## src/rtl/instr_arbiter.sv

```systemverilog
// Round-robin arbiter sharing one instruction bus among four requesters. NOPs are dropped in IDLE; other winners issue after one cycle.
// The registered output holds under out_ready=0; acks fire only on handshake or on a NOP drop.
module instr_arbiter #(
  parameter int NREQ = 4,
  parameter int IW   = 16,
  parameter int OPW  = 4
) (
  input  logic              clk,
  input  logic              reset,
  input  logic [NREQ-1:0]   req,
  input  logic [NREQ*IW-1:0] instr_flat,
  input  logic              is_death,
  output logic [NREQ-1:0]   ack,
  output logic              out_valid,
  output logic [IW-1:0]     out_instr,
  output logic [1:0]        out_src,
  input  logic              out_ready,
  output logic              busy,
  output logic [15:0]       issue_count
);

  typedef enum logic {IDLE = 1'b0, ISSUE = 1'b1} state_t;

  state_t          state;
  logic [1:0]      rr_last;
  logic [1:0]      win;
  logic [1:0]      cand;
  logic            win_vld;
  logic            win_nop;
  logic [NREQ-1:0] elig;
  logic [IW-1:0]   win_instr;

  always_comb begin
    elig    = req & (is_death ? NREQ'(1) : {NREQ{1'b1}});
    win_vld = 1'b0;
    win     = rr_last;
    cand    = rr_last;
    // Search starts just after the last winner so every requester gets a turn.
    for (int k = 1; k <= NREQ; k++) begin
      cand = rr_last + 2'(k);
      if (!win_vld && elig[cand]) begin
        win_vld = 1'b1;
        win     = cand;
      end
    end
    win_instr = instr_flat[win*IW +: IW];
    win_nop   = (win_instr[IW-1 -: OPW] == '0);

    ack = '0;
    if (!reset) begin
      if (state == IDLE && win_vld && win_nop)
        ack[win] = 1'b1;
      else if (state == ISSUE && out_ready)
        ack[out_src] = 1'b1;
    end
  end

  assign busy = (state == ISSUE);

  always_ff @(posedge clk or posedge reset) begin
    if (reset) begin
      state       <= IDLE;
      rr_last     <= 2'd3;
      out_valid   <= 1'b0;
      out_instr   <= '0;
      out_src     <= 2'd0;
      issue_count <= 16'd0;
    end else begin
      case (state)
        IDLE: begin
          if (win_vld) begin
            rr_last <= win;
            if (!win_nop) begin
              out_instr <= win_instr;
              out_src   <= win;
              out_valid <= 1'b1;
              state     <= ISSUE;
            end
          end
        end
        ISSUE: begin
          if (out_ready) begin
            out_valid   <= 1'b0;
            issue_count <= issue_count + 16'd1;
            state       <= IDLE;
          end
        end
        default: state <= IDLE;
      endcase
    end
  end

endmodule
```

## config.mk

```make
export PLATFORM = ihp-sg13g2
export DESIGN_NAME = instr_arbiter
export DESIGN_NICKNAME = d
export VERILOG_FILES = /design/src/rtl/instr_arbiter.sv
export SDC_FILE = /design/constraint.sdc
export NUM_CORES = 1
export LEC_CHECK = 0
export BUFFER_PORTS_ARGS = -buffer_cell sg13g2_buf_2
export CORE_UTILIZATION = 53
export DETAILED_ROUTE_END_ITERATION = 7
export GPL_ROUTABILITY_DRIVEN = 0
export PLACE_DENSITY = 0.94
export SKIP_LAST_GASP = 1
export SYNTH_ARGS = -nofsm -noshare
export SYNTH_HDL_FRONTEND = slang
export SYNTH_SLANG_ARGS = --single-unit
```

## constraint.sdc

```tcl
create_clock -name clk -period 2.85 [get_ports clk]
set_input_delay 0.285 -clock clk [delete_from_list [all_inputs] [get_ports clk]]
set_output_delay 0.285 -clock clk [all_outputs]
set_load 0.02 [all_outputs]
```

# [After elaboration in Yosys (flattened, before gate mapping)]
# Cells that the tools add are included.
[classes] n_addsub=4 n_lt_le_gt_ge=8 n_eq_ne=3 shift=1 mux=32 n_bitwise=3 n_reduce_logical=16
[op_table] op="variable part select 64 x 7 -> 16 bit" count=1
[op_table] op="less-than comparator 2 x 3 -> 1 bit, second input constant" count=6
[op_table] op="adder 16 x 1 -> 16 bit, second input constant" count=1
[op_table] op="two-way mux 1 bit" count=16
[op_table] op="two-way mux 4 bit" count=4
[op_table] op="binary-select mux 1 bit (select 2 bit)" count=4
[op_table] op="logical AND 1 bit" count=8
[op_table] op="two-way mux 2 bit" count=4
[op_table] op="!= test 2 bit, second input constant" count=3
[op_table] op="AND reduction 3 bit" count=2
[op_table] op="adder 2 bit, second input constant" count=2
[op_table] op="AND 4 bit" count=1
[op_table] op="demux 1 bit (select 2 bit)" count=2
[op_table] op=">= comparator 2 x 1 -> 1 bit, second input constant" count=2
[op_table] op="zero test 4 bit" count=1
[op_table] op="one-hot mux 1 bit (2 select lines)" count=2
[op_table] op="AND reduction 2 bit" count=2
[op_table] op="zero test 1 bit" count=3
[op_table] op="adder 2 x 1 -> 2 bit, second input constant" count=1
[op_table] op="NOT 1 bit" count=2
[totals] ff_bits=38 out_inout_bits=40 elab_cells=73

# [Longest topological paths before layout]
# Gate-level depths: netlist of run 1.
[depth] depth_word=20 ltp_mapped=10

# [Least setup slack after synthesis of run 1]
# Ideal clock, no wire load.
[synth_path] path_type="in2out" from="input port reset" to="output port ack[1]" arrival_time_ps=1319 t_required_ps=2565 slack_ps=1246 path_stages=3 path_buffers=0 path_cell_list="inv_1 > nand4_1 > o21ai_1"
[synth_via] elab_chain_len=1
[synth_rtl] element="from (decl)" line_no="9" rtl="input logic reset,"
[synth_rtl] element="two-way mux 4 bit" line_no="50" rtl="if (!reset) begin"
[synth_rtl] element="to (decl)" line_no="13" rtl="output logic [NREQ-1:0] ack,"
# Every way passes these cells.

# [Worst setup path after layout of run 1]
[layout_path] from="register rr_last[0]" to="output port ack[3]"
[layout_via] elab_chain_len=19
[layout_rtl] element="from (decl)" line_no="25" rtl="logic [1:0] rr_last;"
[layout_rtl] element="from (signal assigned)" line_no="72" rtl="rr_last <= win;"
[layout_rtl] element="branches (longest 17 deep; another with adder 2 x 1 -> 2 bit)"
[layout_rtl] element="two-way mux 4 bit (*)" line_no="51" rtl="if (state == IDLE && win_vld && win_nop)"
[layout_rtl] element="two-way mux 4 bit (*)" line_no="50"
# Mark *: on every way between the ends. The select of a mux whose other input is x is not followed.

==> run_results.csv, run 1 <==
group,metric,value,unit
outcome,status,"finished, final reports clean",
place,port_buffers,111,
clock_network,clockBufferDepth,2,
floorplan,die_x,122,µm
layout,layout.nets,389,
logic_synthesis,syn_area,4030,µm²
critical_path,cp-start-kind,"flop",
clock_network,ctsHoldBuffers,0,
clock_network,h-tree-depth,3,
drt,drt-initial-drc-count,107,
floorplan,die_h,122,µm
global_routing,grt_pass1_wl,13500,µm
timing,max_freq,484,MHz
logic_synthesis,synth_top_area_share,46.2,%
critical_path,arrival,1.78,ns
timing,period_share,72.5,%
drt,via_count,1835,
global_routing,grt_pass1_vias,1983,
critical_path,criticalPathCategory,"reg -> out",
timing,finClkSkew,0.00442,ns
timing,tns,0,ns
clock_network,ctsResizeCount,0,
floorplan,pin_count,112,
min_path,min_from,"out_ready",
place,hpwl,7580,µm
pwr,power.density,442,nW/µm²
global_routing,antenna_found_initial,0,
timing,rsz0062_at_grt,"false",
drt,dr.pass1.iters,4,
clock_network,numCtsBuffers,9,
drt,routedWlPerCell,27.8,µm
timing,hold_viol,0,
logic_synthesis,ys.flop_type,"dfrbpq_1",
floorplan,fp-row-count,22,
timing,setup_viol,0,
pwr,p_leak,167,nW
critical_path,critPathLaunch,"rr_last[0]$_DFFE_PP1P_",
critical_path,r2r_slack,1.01,ns
logic_synthesis,synth_common_cells,"dfrbpq_1 (38), mux2_1 (19), mux4_1 (17), xnor2_1 (13), nand2_1 (12)",
clock_network,post-cts-setup-buffers,0,
timing,worstMarginPinSlew,0.327,ns
logic_synthesis,yosys_warnings,1,
logic_synthesis,syn-num-nets,261,
logic_synthesis,ys_types,31,
critical_path,required,2.57,ns
critical_path,end_kind,"output port",
drt,routed_via_density,5.79,
logic_synthesis,ys_top_cells_by_area,"dfrbpq_1 (46%), mux4_1 (16%), mux2_1 (8.5%), xnor2_1 (4.7%), o21ai_1 (2.2%)",
drt,ant_nets,0,
logic_synthesis,ys_ff_latch,38,
floorplan,num_tap_cells,0,
floorplan,dieArea,14900,µm²
timing,slew_viol_final,0,
min_path,min_path_type,"in -> reg",
floorplan,core,7220,µm²
clock_network,cts_tree,"done",
layout,antenna_cells,0,
logic_synthesis,synth_largest_area_cell,"dfrbpq_1",
global_routing,grt-ovfl-total,0,
critical_path,r2r_start,"rr_last[0]$_DFFE_PP1P_",
run,maxCapViolCount,0,
timing,drv_fanout,0,
global_routing,grt_use_total,8.30,%
clock_network,cts_root_buf,"buf_4",
drt,drc_errors,0,
layout,layout-drive-gt1-share,38.8,%
logic_synthesis,yosysSeqAreaShare,46.2,%
global_routing,grt_max_degree,9,
clock_network,cts.sinks,38,
clock_network,clk_latency,0.22,ns
clock_network,clkTransAtPathRegs,0.04,ns
timing,max_slew_margin,86.9,%
timing,post-route-min-period,2.07,ns
critical_path,worstPathMaxFanout,8,
layout,area.growth.synth_to_final,28.4,%
drt,postRouteWirelength,8820,µm
pwr,max-vdd-ir-drop,4.40,mV
logic_synthesis,synth_most_common_cell,"dfrbpq_1",
logic_synthesis,synth_area_per_cell,21.3,µm²
floorplan,start_util,55.8,%
logic_synthesis,netlist_instances,189,
layout,final_util,71.7,%
-- worst max-delay path: stages, from the launching register on --
cell and delay [ns]:
dfrbpq_1 0.24, a21oi_1 0.10, or2_1 0.12, o21ai_1 0.16
buf_1 0.22, buf_1 0.29, nand4_1 0.16, o21ai_1 0.13
buf_2 0.14
-- cell families (layout without fill, tap and decap cells) --
kind of cell	after synthesis	after routing	synth area share (%)
and+or+nand+nor	62	62	14.7
DFF	38	38	46.2
buffers and inverters	19	147	4.18
muxes	36	36	24.6
xor gates and xnor gates	17	17	6.12
AOI/OAI and AO/OA	17	17	4.27
-- registers in the layout, summed over array words and instances (netlist names) --
signal,flops
issue_count,16
rr_last,2
out_valid,1
out_instr,16
out_src,2
busy,1
-- layout make-up --
cell class | count | area [µm²]
inverter | 9 | 49.0
sequential | 38 | 1860
clock inverter | 2 | 10.9
multi-input combinational | 132 | 2000
fill | 317 | 2050
clock buffer | 9 | 131
timing repair buffer | 127 | 1120
-- layer usage --
metal | GRT usage (%) | routed length [µm] | vias to the layer above
Metal2 | 20.6 | 4750 | 803
Metal4 | 0 | 118 | 0
Metal3 | 13.4 | 3950 | 33
Metal1 | - | - | 999
Metal5 | 0 | 0 | -
-- cell usage in the layout (no fill, tap or decap), types with 9 or more instances in the layout --
master / netlist / final
buf_1: 3 / 16
buf_2: 4 / 111
buf_4: 1 / 9
dfrbpq_1: 38 / 38
inv_1: 9 / 11
mux2_1: 19 / 19
mux4_1: 17 / 17
nand2_1: 12 / 12
o21ai_1: 10 / 10
xnor2_1: 13 / 13
-- report_power, final --
group | switching [mW] | internal [mW]
registers | 0.0942 | 1.00
clock network | 0.110 | 0.118
logic | 0.418 | 0.550
total | 0.623 | 1.67
-- through the flow --
stage | worst slack, ns | total power, mW | hold slack [ns] | cell area [µm²] | cells
after floorplan | 1.25 | 1.84 | 0.309 | 4030 | 189
after global placement | 0.953 | 2.05 | 0.269 | 5040 | 306
after detailed placement | 0.891 | 2.08 | 0.276 | 5040 | 306
after CTS | 0.772 | 2.31 | 0.272 | 5180 | 317
after global routing | 0.600 | 2.41 | 0.275 | 5180 | 317
final | 0.783 | 2.29 | 0.282 | 5180 | 317
-- worst paths after layout --
kind	endpoint	depth (start not counted)
setup reg to reg	out_instr[13]$_DFFE_PP0P_	10
setup / recovery	ack[3]	8
max in group asynchronous	out_instr[5]$_DFFE_PP0P_	4
hold / removal	issue_count[1]$_DFFE_PP0P_	3
hold reg to reg	issue_count[15]$_DFFE_PP0P_	1
min in group asynchronous	out_instr[2]$_DFFE_PP0P_	2
Power figures use the tool's default switching activity.
==> inputs of run 2 (changes only) <==
Settings changed: ABC_AREA set to 1, CORE_UTILIZATION 53 to 45, PLACE_DENSITY 0.94 to 0.84.
Clock period 2.85 ns to 1.7 ns, I/O delays scaled along.
==> run 2 against run 1 <==
The run now ends with setup timing unresolved; utilization is 4.7 points lower; critical endpoint unchanged; setup slack lost 1.2 ns; count of clock-buffer cells in the layout grew 5; die area up 16%.
==> run_results.csv, run 2 <==
group,metric,value,unit
critical_path,critPathBufInv,3,
layout,top_regs,"issue_count (16), out_instr (16)",
global_routing,grt_use_total,8.66,%
floorplan,fp-row-count,25,
drt,via_count,2683,
timing,drv_fanout,0,
layout,final_cell_mix,"buf_2 (116), buf_1 (65), nand2_1 (55)",
clock_network,clkTransAtPathRegs,0.04,ns
logic_synthesis,ys.flop_type,"dfrbpq_1",
drt,drc_errors,0,
critical_path,path_delay_family,"simple AND/OR/NAND/NOR gates",
drt,routed_via_density,5.45,
logic_synthesis,ys_ff_latch,38,
place,port_buffers,111,
layout,area.growth.synth_to_final,44.4,%
layout,layout-drive-gt1-share,38.2,%
timing,post-route-min-period,2.09,ns
drt,ant_nets,0,
layout,stdcell_count,492,
clock_network,h-tree-depth,3,
logic_synthesis,synth_area_per_cell,13.9,µm²
place,hpwl,9180,µm
logic_synthesis,yosysSeqAreaShare,44.3,%
timing,max_freq,479,MHz
logic_synthesis,ys_top_cells_by_area,"dfrbpq_1 (44%), nand2_1 (15%), nand3_1 (9.3%), a22oi_1 (6.4%), xnor2_1 (4.1%)",
timing,rsz0062_at_grt,"true",
drt,dr.pass1.iters,4,
logic_synthesis,netlist_instances,303,
layout,layout.nets,559,
timing,max_slew_margin,90.3,%
floorplan,dieArea,17300,µm²
timing,slew_viol_final,0,
logic_synthesis,ys_types,25,
critical_path,cpPeakStageDelay,0.23,ns
drt,drt-initial-drc-count,164,
critical_path,path_cells,"xnor2_1 > buf_1 > nand2_2 > nand2_2 > nor2_2 > a21oi_2 > nor2_2 > buf_2 > nor2_2 > nand2_2 > nand2_2 > nor2_2 > nand2_2 > nor2_2 > nand3_1 > a21oi_2 > buf_8",
clock_network,clockBufferDepth,2,
clock_network,cts_tree,"done",
layout,n_fill_cell,484,
min_path,min_path_type,"in -> reg",
logic_synthesis,synth_common_cells,"nand2_1 (85), nand3_1 (43), dfrbpq_1 (38), a22oi_1 (25), inv_1 (23)",
floorplan,pin_count,112,
critical_path,end_kind,"output port",
critical_path,worstPathMaxFanout,8,
layout,final_util,67.0,%
floorplan,start_util,46.4,%
outcome,status,"finished, violations left",
floorplan,num_tap_cells,0,
drt,postRouteWirelength,11000,µm
timing,period_share,123,%
clock_network,numCtsBuffers,9,
timing,worstMarginPinSlew,0.243,ns
critical_path,required,1.53,ns
critical_path,cp_slowest_cell,"dfrbpq_2",
floorplan,die_h,132,µm
logic_synthesis,synth_largest_area_cell,"dfrbpq_1",
critical_path,cp-start-kind,"flop",
place,dp.cells,461,
timing,finClkSkew,0.00499,ns
clock_network,cts.sinks,38,
outcome,violations,"setup timing",
floorplan,die_x,132,µm
critical_path,arrival,1.92,ns
timing,setup_slack,-0.388,ns
floorplan,core,9070,µm²
timing,holdWs,0.0921,ns
clock_network,cts_root_buf,"buf_4",
timing,hold_viol,0,
logic_synthesis,synth_top_area_share,44.3,%
global_routing,grt_pass1_wl,17000,µm
global_routing,antenna_found_initial,0,
global_routing,grt_pass1_vias,2703,
run,maxCapViolCount,0,
layout,antenna_cells,0,
layout,mostFrequentLayoutCell,"buf_2",
logic_synthesis,synth_most_common_cell,"nand2_1",
global_routing,grt_max_degree,9,
logic_synthesis,yosys_warnings,1,
timing,setup_viol,24,
clock_network,ctsHoldBuffers,0,
global_routing,grt-ovfl-total,0,
logic_synthesis,syn_area,4210,µm²
clock_network,clk_latency,0.22,ns
logic_synthesis,syn-num-nets,375,
drt,routedWlPerCell,22.4,µm
critical_path,criticalPathCategory,"reg -> out",
run 2: cell count changes after synthesis, sizes merged, moves of 3 or more:
cell    delta
or2        -4
nor2      +15
nor4       -6
nand2     +77
mux2      -19
nand4      -3
nand3     +38
a22oi     +22
a21oi     +12
inv       +15
nand2b     -3
mux4      -17
o21ai      -4
run 2: metal layers:
metal | vias to the layer above | global-route usage (%) | routed length (µm)
Metal5 | - | 0 | 0
Metal4 | 0 | 0 | 290
Metal3 | 61 | 12.3 | 4400
Metal2 | 1207 | 23.8 | 6350
Metal1 | 1415 | - | -
run 2: layout make-up:
| class | count | area (µm²) | area share [%] |
|---|---|---|---|
| clock buffers | 14 | 167 | 2.75 |
| flip-flops and latches | 38 | 1860 | 30.7 |
| clock inverters | 2 | 10.9 | 0.179 |
| repair buffers | 184 | 1670 | 27.4 |
| inverters | 24 | 140 | 2.30 |
| multi-input cells | 230 | 2230 | 36.6 |
run 2: through the flow:
stage / setup TNS, ns / instance area (µm²) / setup slack [ns]
after floorplan: -0.232 / 4300 / -0.0257
after global placement: -3.39 / 5660 / -0.181
after detailed placement: -5.34 / 5660 / -0.269
after CTS: -4.15 / 5990 / -0.416
after global routing: -9.69 / 6070 / -0.558
final: -5.82 / 6070 / -0.388
run 2: timing repair:
item | CTS | global route
resized for setup | 18 | 8
setup endpoints to repair | 24 | 24
setup buffers | 8 | 7
pin swaps | 15 | 16
run 2: worst paths after layout:
path | start | end | slack [ns] | cells past startpoint
setup / recovery | rr_last[0]$_DFFE_PP1P_ | ack[3] | -0.39 | 17
hold / removal | out_ready | busy$_DFF_PP0_ | 0.09 | 2
setup reg to reg | rr_last[0]$_DFFE_PP1P_ | out_instr[8]$_DFFE_PP0P_ | -0.24 | 20
hold reg to reg | out_instr[4]$_DFFE_PP0P_ | out_instr[4]$_DFFE_PP0P_ | 0.29 | 2
max in group asynchronous | reset | out_instr[8]$_DFFE_PP0P_ | 0.95 | 4
min in group asynchronous | reset | out_valid$_DFFE_PP0P_ | 0.28 | 2
run 2: kinds of logic (layout without fill, tap and decap cells):
kind of cell	Yosys count	after routing	synth area share, %
buffers and inverters	35	224	6.51
AND/OR/NAND/NOR	170	170	33.0
flip-flops	38	38	44.3
XOR/XNOR	16	16	5.52
AO/OA/AOI/OAI	44	44	10.7
run 2: worst register-to-register path, delay by kind of cell (launching register included):
kind            cells  stage delay, ns
xor+xnor            1            0.16
buf+inv             5            0.49
simple gates       13            0.90
flops               1            0.23
compound gates      1            0.05
Power of run 2 is not shown: default switching activity piles up to over one toggle a cycle in this logic, so the estimate is an artifact.
==> inputs of run 3 (changes only) <==
Settings changed: CORE_MARGIN set to 20, CORE_UTILIZATION 45 to 50, CTS_BUF_LIST set to sg13g2_buf_8 sg13g2_buf_16, PLACE_DENSITY 0.84 to 0.89.
Clock period 1.7 ns to 2.35 ns, I/O delays scaled along.
==> run 3 against run 2 <==
The flow now finishes without violations; largest cell class unchanged; global-route usage hardly changed; sequential cell count unchanged; worst hold slack better by 0.11 ns; setup slack improved by 0.51 ns; die area about the same.
==> run_results.csv, run 3 (same netlist as run 2, synthesis figures left out) <==
group,metric,value,unit
place,place_ws,0.107,ns
clock_network,h-tree-depth,3,
drt,dr_wl_metal4,368,µm
timing,post-route-min-period,2.23,ns
timing,period_share,95.0,%
layout,area.growth.synth_to_final,32.2,%
place,port_buffers,111,
layout,antenna_cells,0,
drt,wl_metal2,6150,µm
timing,setup_slack,0.118,ns
floorplan,dieArea,17400,µm²
drt,dr_wl_metal3,4660,µm
outcome,status,"finished, final reports clean",
clock_network,clkTransAtPathRegs,0.03,ns
layout,stdcell_count,442,
layout,layout-drive-gt1-share,32.8,%
critical_path,path_cells,"buf_4 > nand3_1 > a21oi_1 > nor2_1 > a21oi_2 > xnor2_1 > buf_2 > nor2_2 > nand2_1 > nand2_2 > nor2_2 > nand2_1 > nor2_2 > nand3_1 > a21oi_2 > buf_2",
drt,routedWlPerCell,25.3,µm
critical_path,crit_top_cell,"nor2_2",
drt,drc_errors,0,
drt,drt-initial-drc-count,173,
clock_network,cts_root_buf,"buf_8",
floorplan,core,7930,µm²
timing,slew_viol_final,0,
drt,routed_via_density,5.91,
critical_path,worstPathMaxFanout,8,
layout,design_area,5560,µm²
critical_path,cpPeakStageDelay,0.22,ns
critical_path,cp-start-kind,"flop",
place,place_area,5250,µm²
clock_network,clockBufferDepth,2,
floorplan,die_h,132,µm
place,hpwl,9210,µm
critical_path,criticalPathCategory,"reg -> out",
run,maxCapViolCount,0,
floorplan,fp-row-count,23,
timing,max_freq,448,MHz
drt,via_count,2612,
global_routing,grt_max_degree,9,
timing,max_slew_margin,88.1,%
critical_path,arrival,2.00,ns
timing,drv_fanout,0,
timing,worstMarginPinSlew,0.297,ns
min_path,min_path_type,"in -> reg",
layout,mostFrequentLayoutCell,"buf_2",
clock_network,ctsHoldBuffers,0,
floorplan,start_util,53.1,%
timing,holdWs,0.206,ns
clock_network,cts_tree,"done",
critical_path,end_kind,"output port",
drt,ant_nets,0,
timing,finClkSkew,0.00343,ns
layout,layout.nets,514,
place,dp.cells,427,
drt,postRouteWirelength,11200,µm
clock_network,numCtsBuffers,9,
global_routing,grt-ovfl-total,0,
drt,dr.pass1.iters,4,
clock_network,cts.sinks,38,
critical_path,required,2.12,ns
global_routing,grt_pass1_vias,2562,
layout,final_cell_mix,"buf_2 (113), nand2_1 (82), nand3_1 (43)",
critical_path,cp_slowest_cell,"dfrbpq_2",
timing,hold_viol,0,
floorplan,pin_count,112,
floorplan,die_x,132,µm
timing,setup_viol,0,
global_routing,grt_pass1_wl,16700,µm
floorplan,num_tap_cells,0,
layout,top_regs,"issue_count (16), out_instr (16)",
global_routing,grt_use_total,8.66,%
global_routing,antenna_found_initial,0,
clock_network,clk_latency,0.17,ns
==> run 3: cell type report <==
type	instances	area, µm²
fill	405	2370
multi-input combinational	230	2100
sequential	38	1860
timing repair buffer	139	1240
clock buffer	9	212
inverter	24	138
clock inverter	2	10.9
==> run 3: worst max-delay path: cells and delay by family (launching register included) <==
kind	cells	cell delay [ns]
buffers and inverters	3	0.39
xor gates and xnor gates	1	0.13
AOI/OAI and AO/OA	3	0.34
and+or+nand+nor	9	0.73
DFF	1	0.22
==> run 3: stage by stage <==
step	util, %	setup TNS, ns
floorplan	-	0
CTS	69.2	0
global route	70.1	-0.0770
finish	70.1	0
detailed placement	66.2	0
global placement	66.2	0
==> run 3: timing repair <==
item,in CTS,in global routing
endpoints found under the setup margin,4,22
pin swaps,1,5
resized for setup,3,12
setup buffers,1,3
==> run 3: layer usage <==
metal,vias to the layer above,track usage [%],share of wire (%)
Metal5,-,0,0
Metal4,0,0.189,3.3
Metal3,85,12.8,42
Metal2,1206,23.0,55
Metal1,1321,-,-
==> run 3: final timing paths <==
| kind | start | to | slack [ns] | cells past startpoint |
|---|---|---|---|---|
| worst min register to register | issue_count[15]$_DFFE_PP0P_ | issue_count[15]$_DFFE_PP0P_ | 0.28 | 1 |
| worst max-delay path | rr_last[0]$_DFFE_PP1P_ | ack[0] | 0.12 | 16 |
| max in group asynchronous | reset | busy$_DFF_PP0_ | 1.32 | 4 |
| min in group asynchronous | reset | issue_count[7]$_DFFE_PP0P_ | 0.47 | 2 |
| worst max register to register | rr_last[0]$_DFFE_PP1P_ | out_instr[0]$_DFFE_PP0P_ | 0.24 | 19 |
| worst min-delay path | out_ready | busy$_DFF_PP0_ | 0.21 | 2 |
Power of run 3 is left out for the same reason.
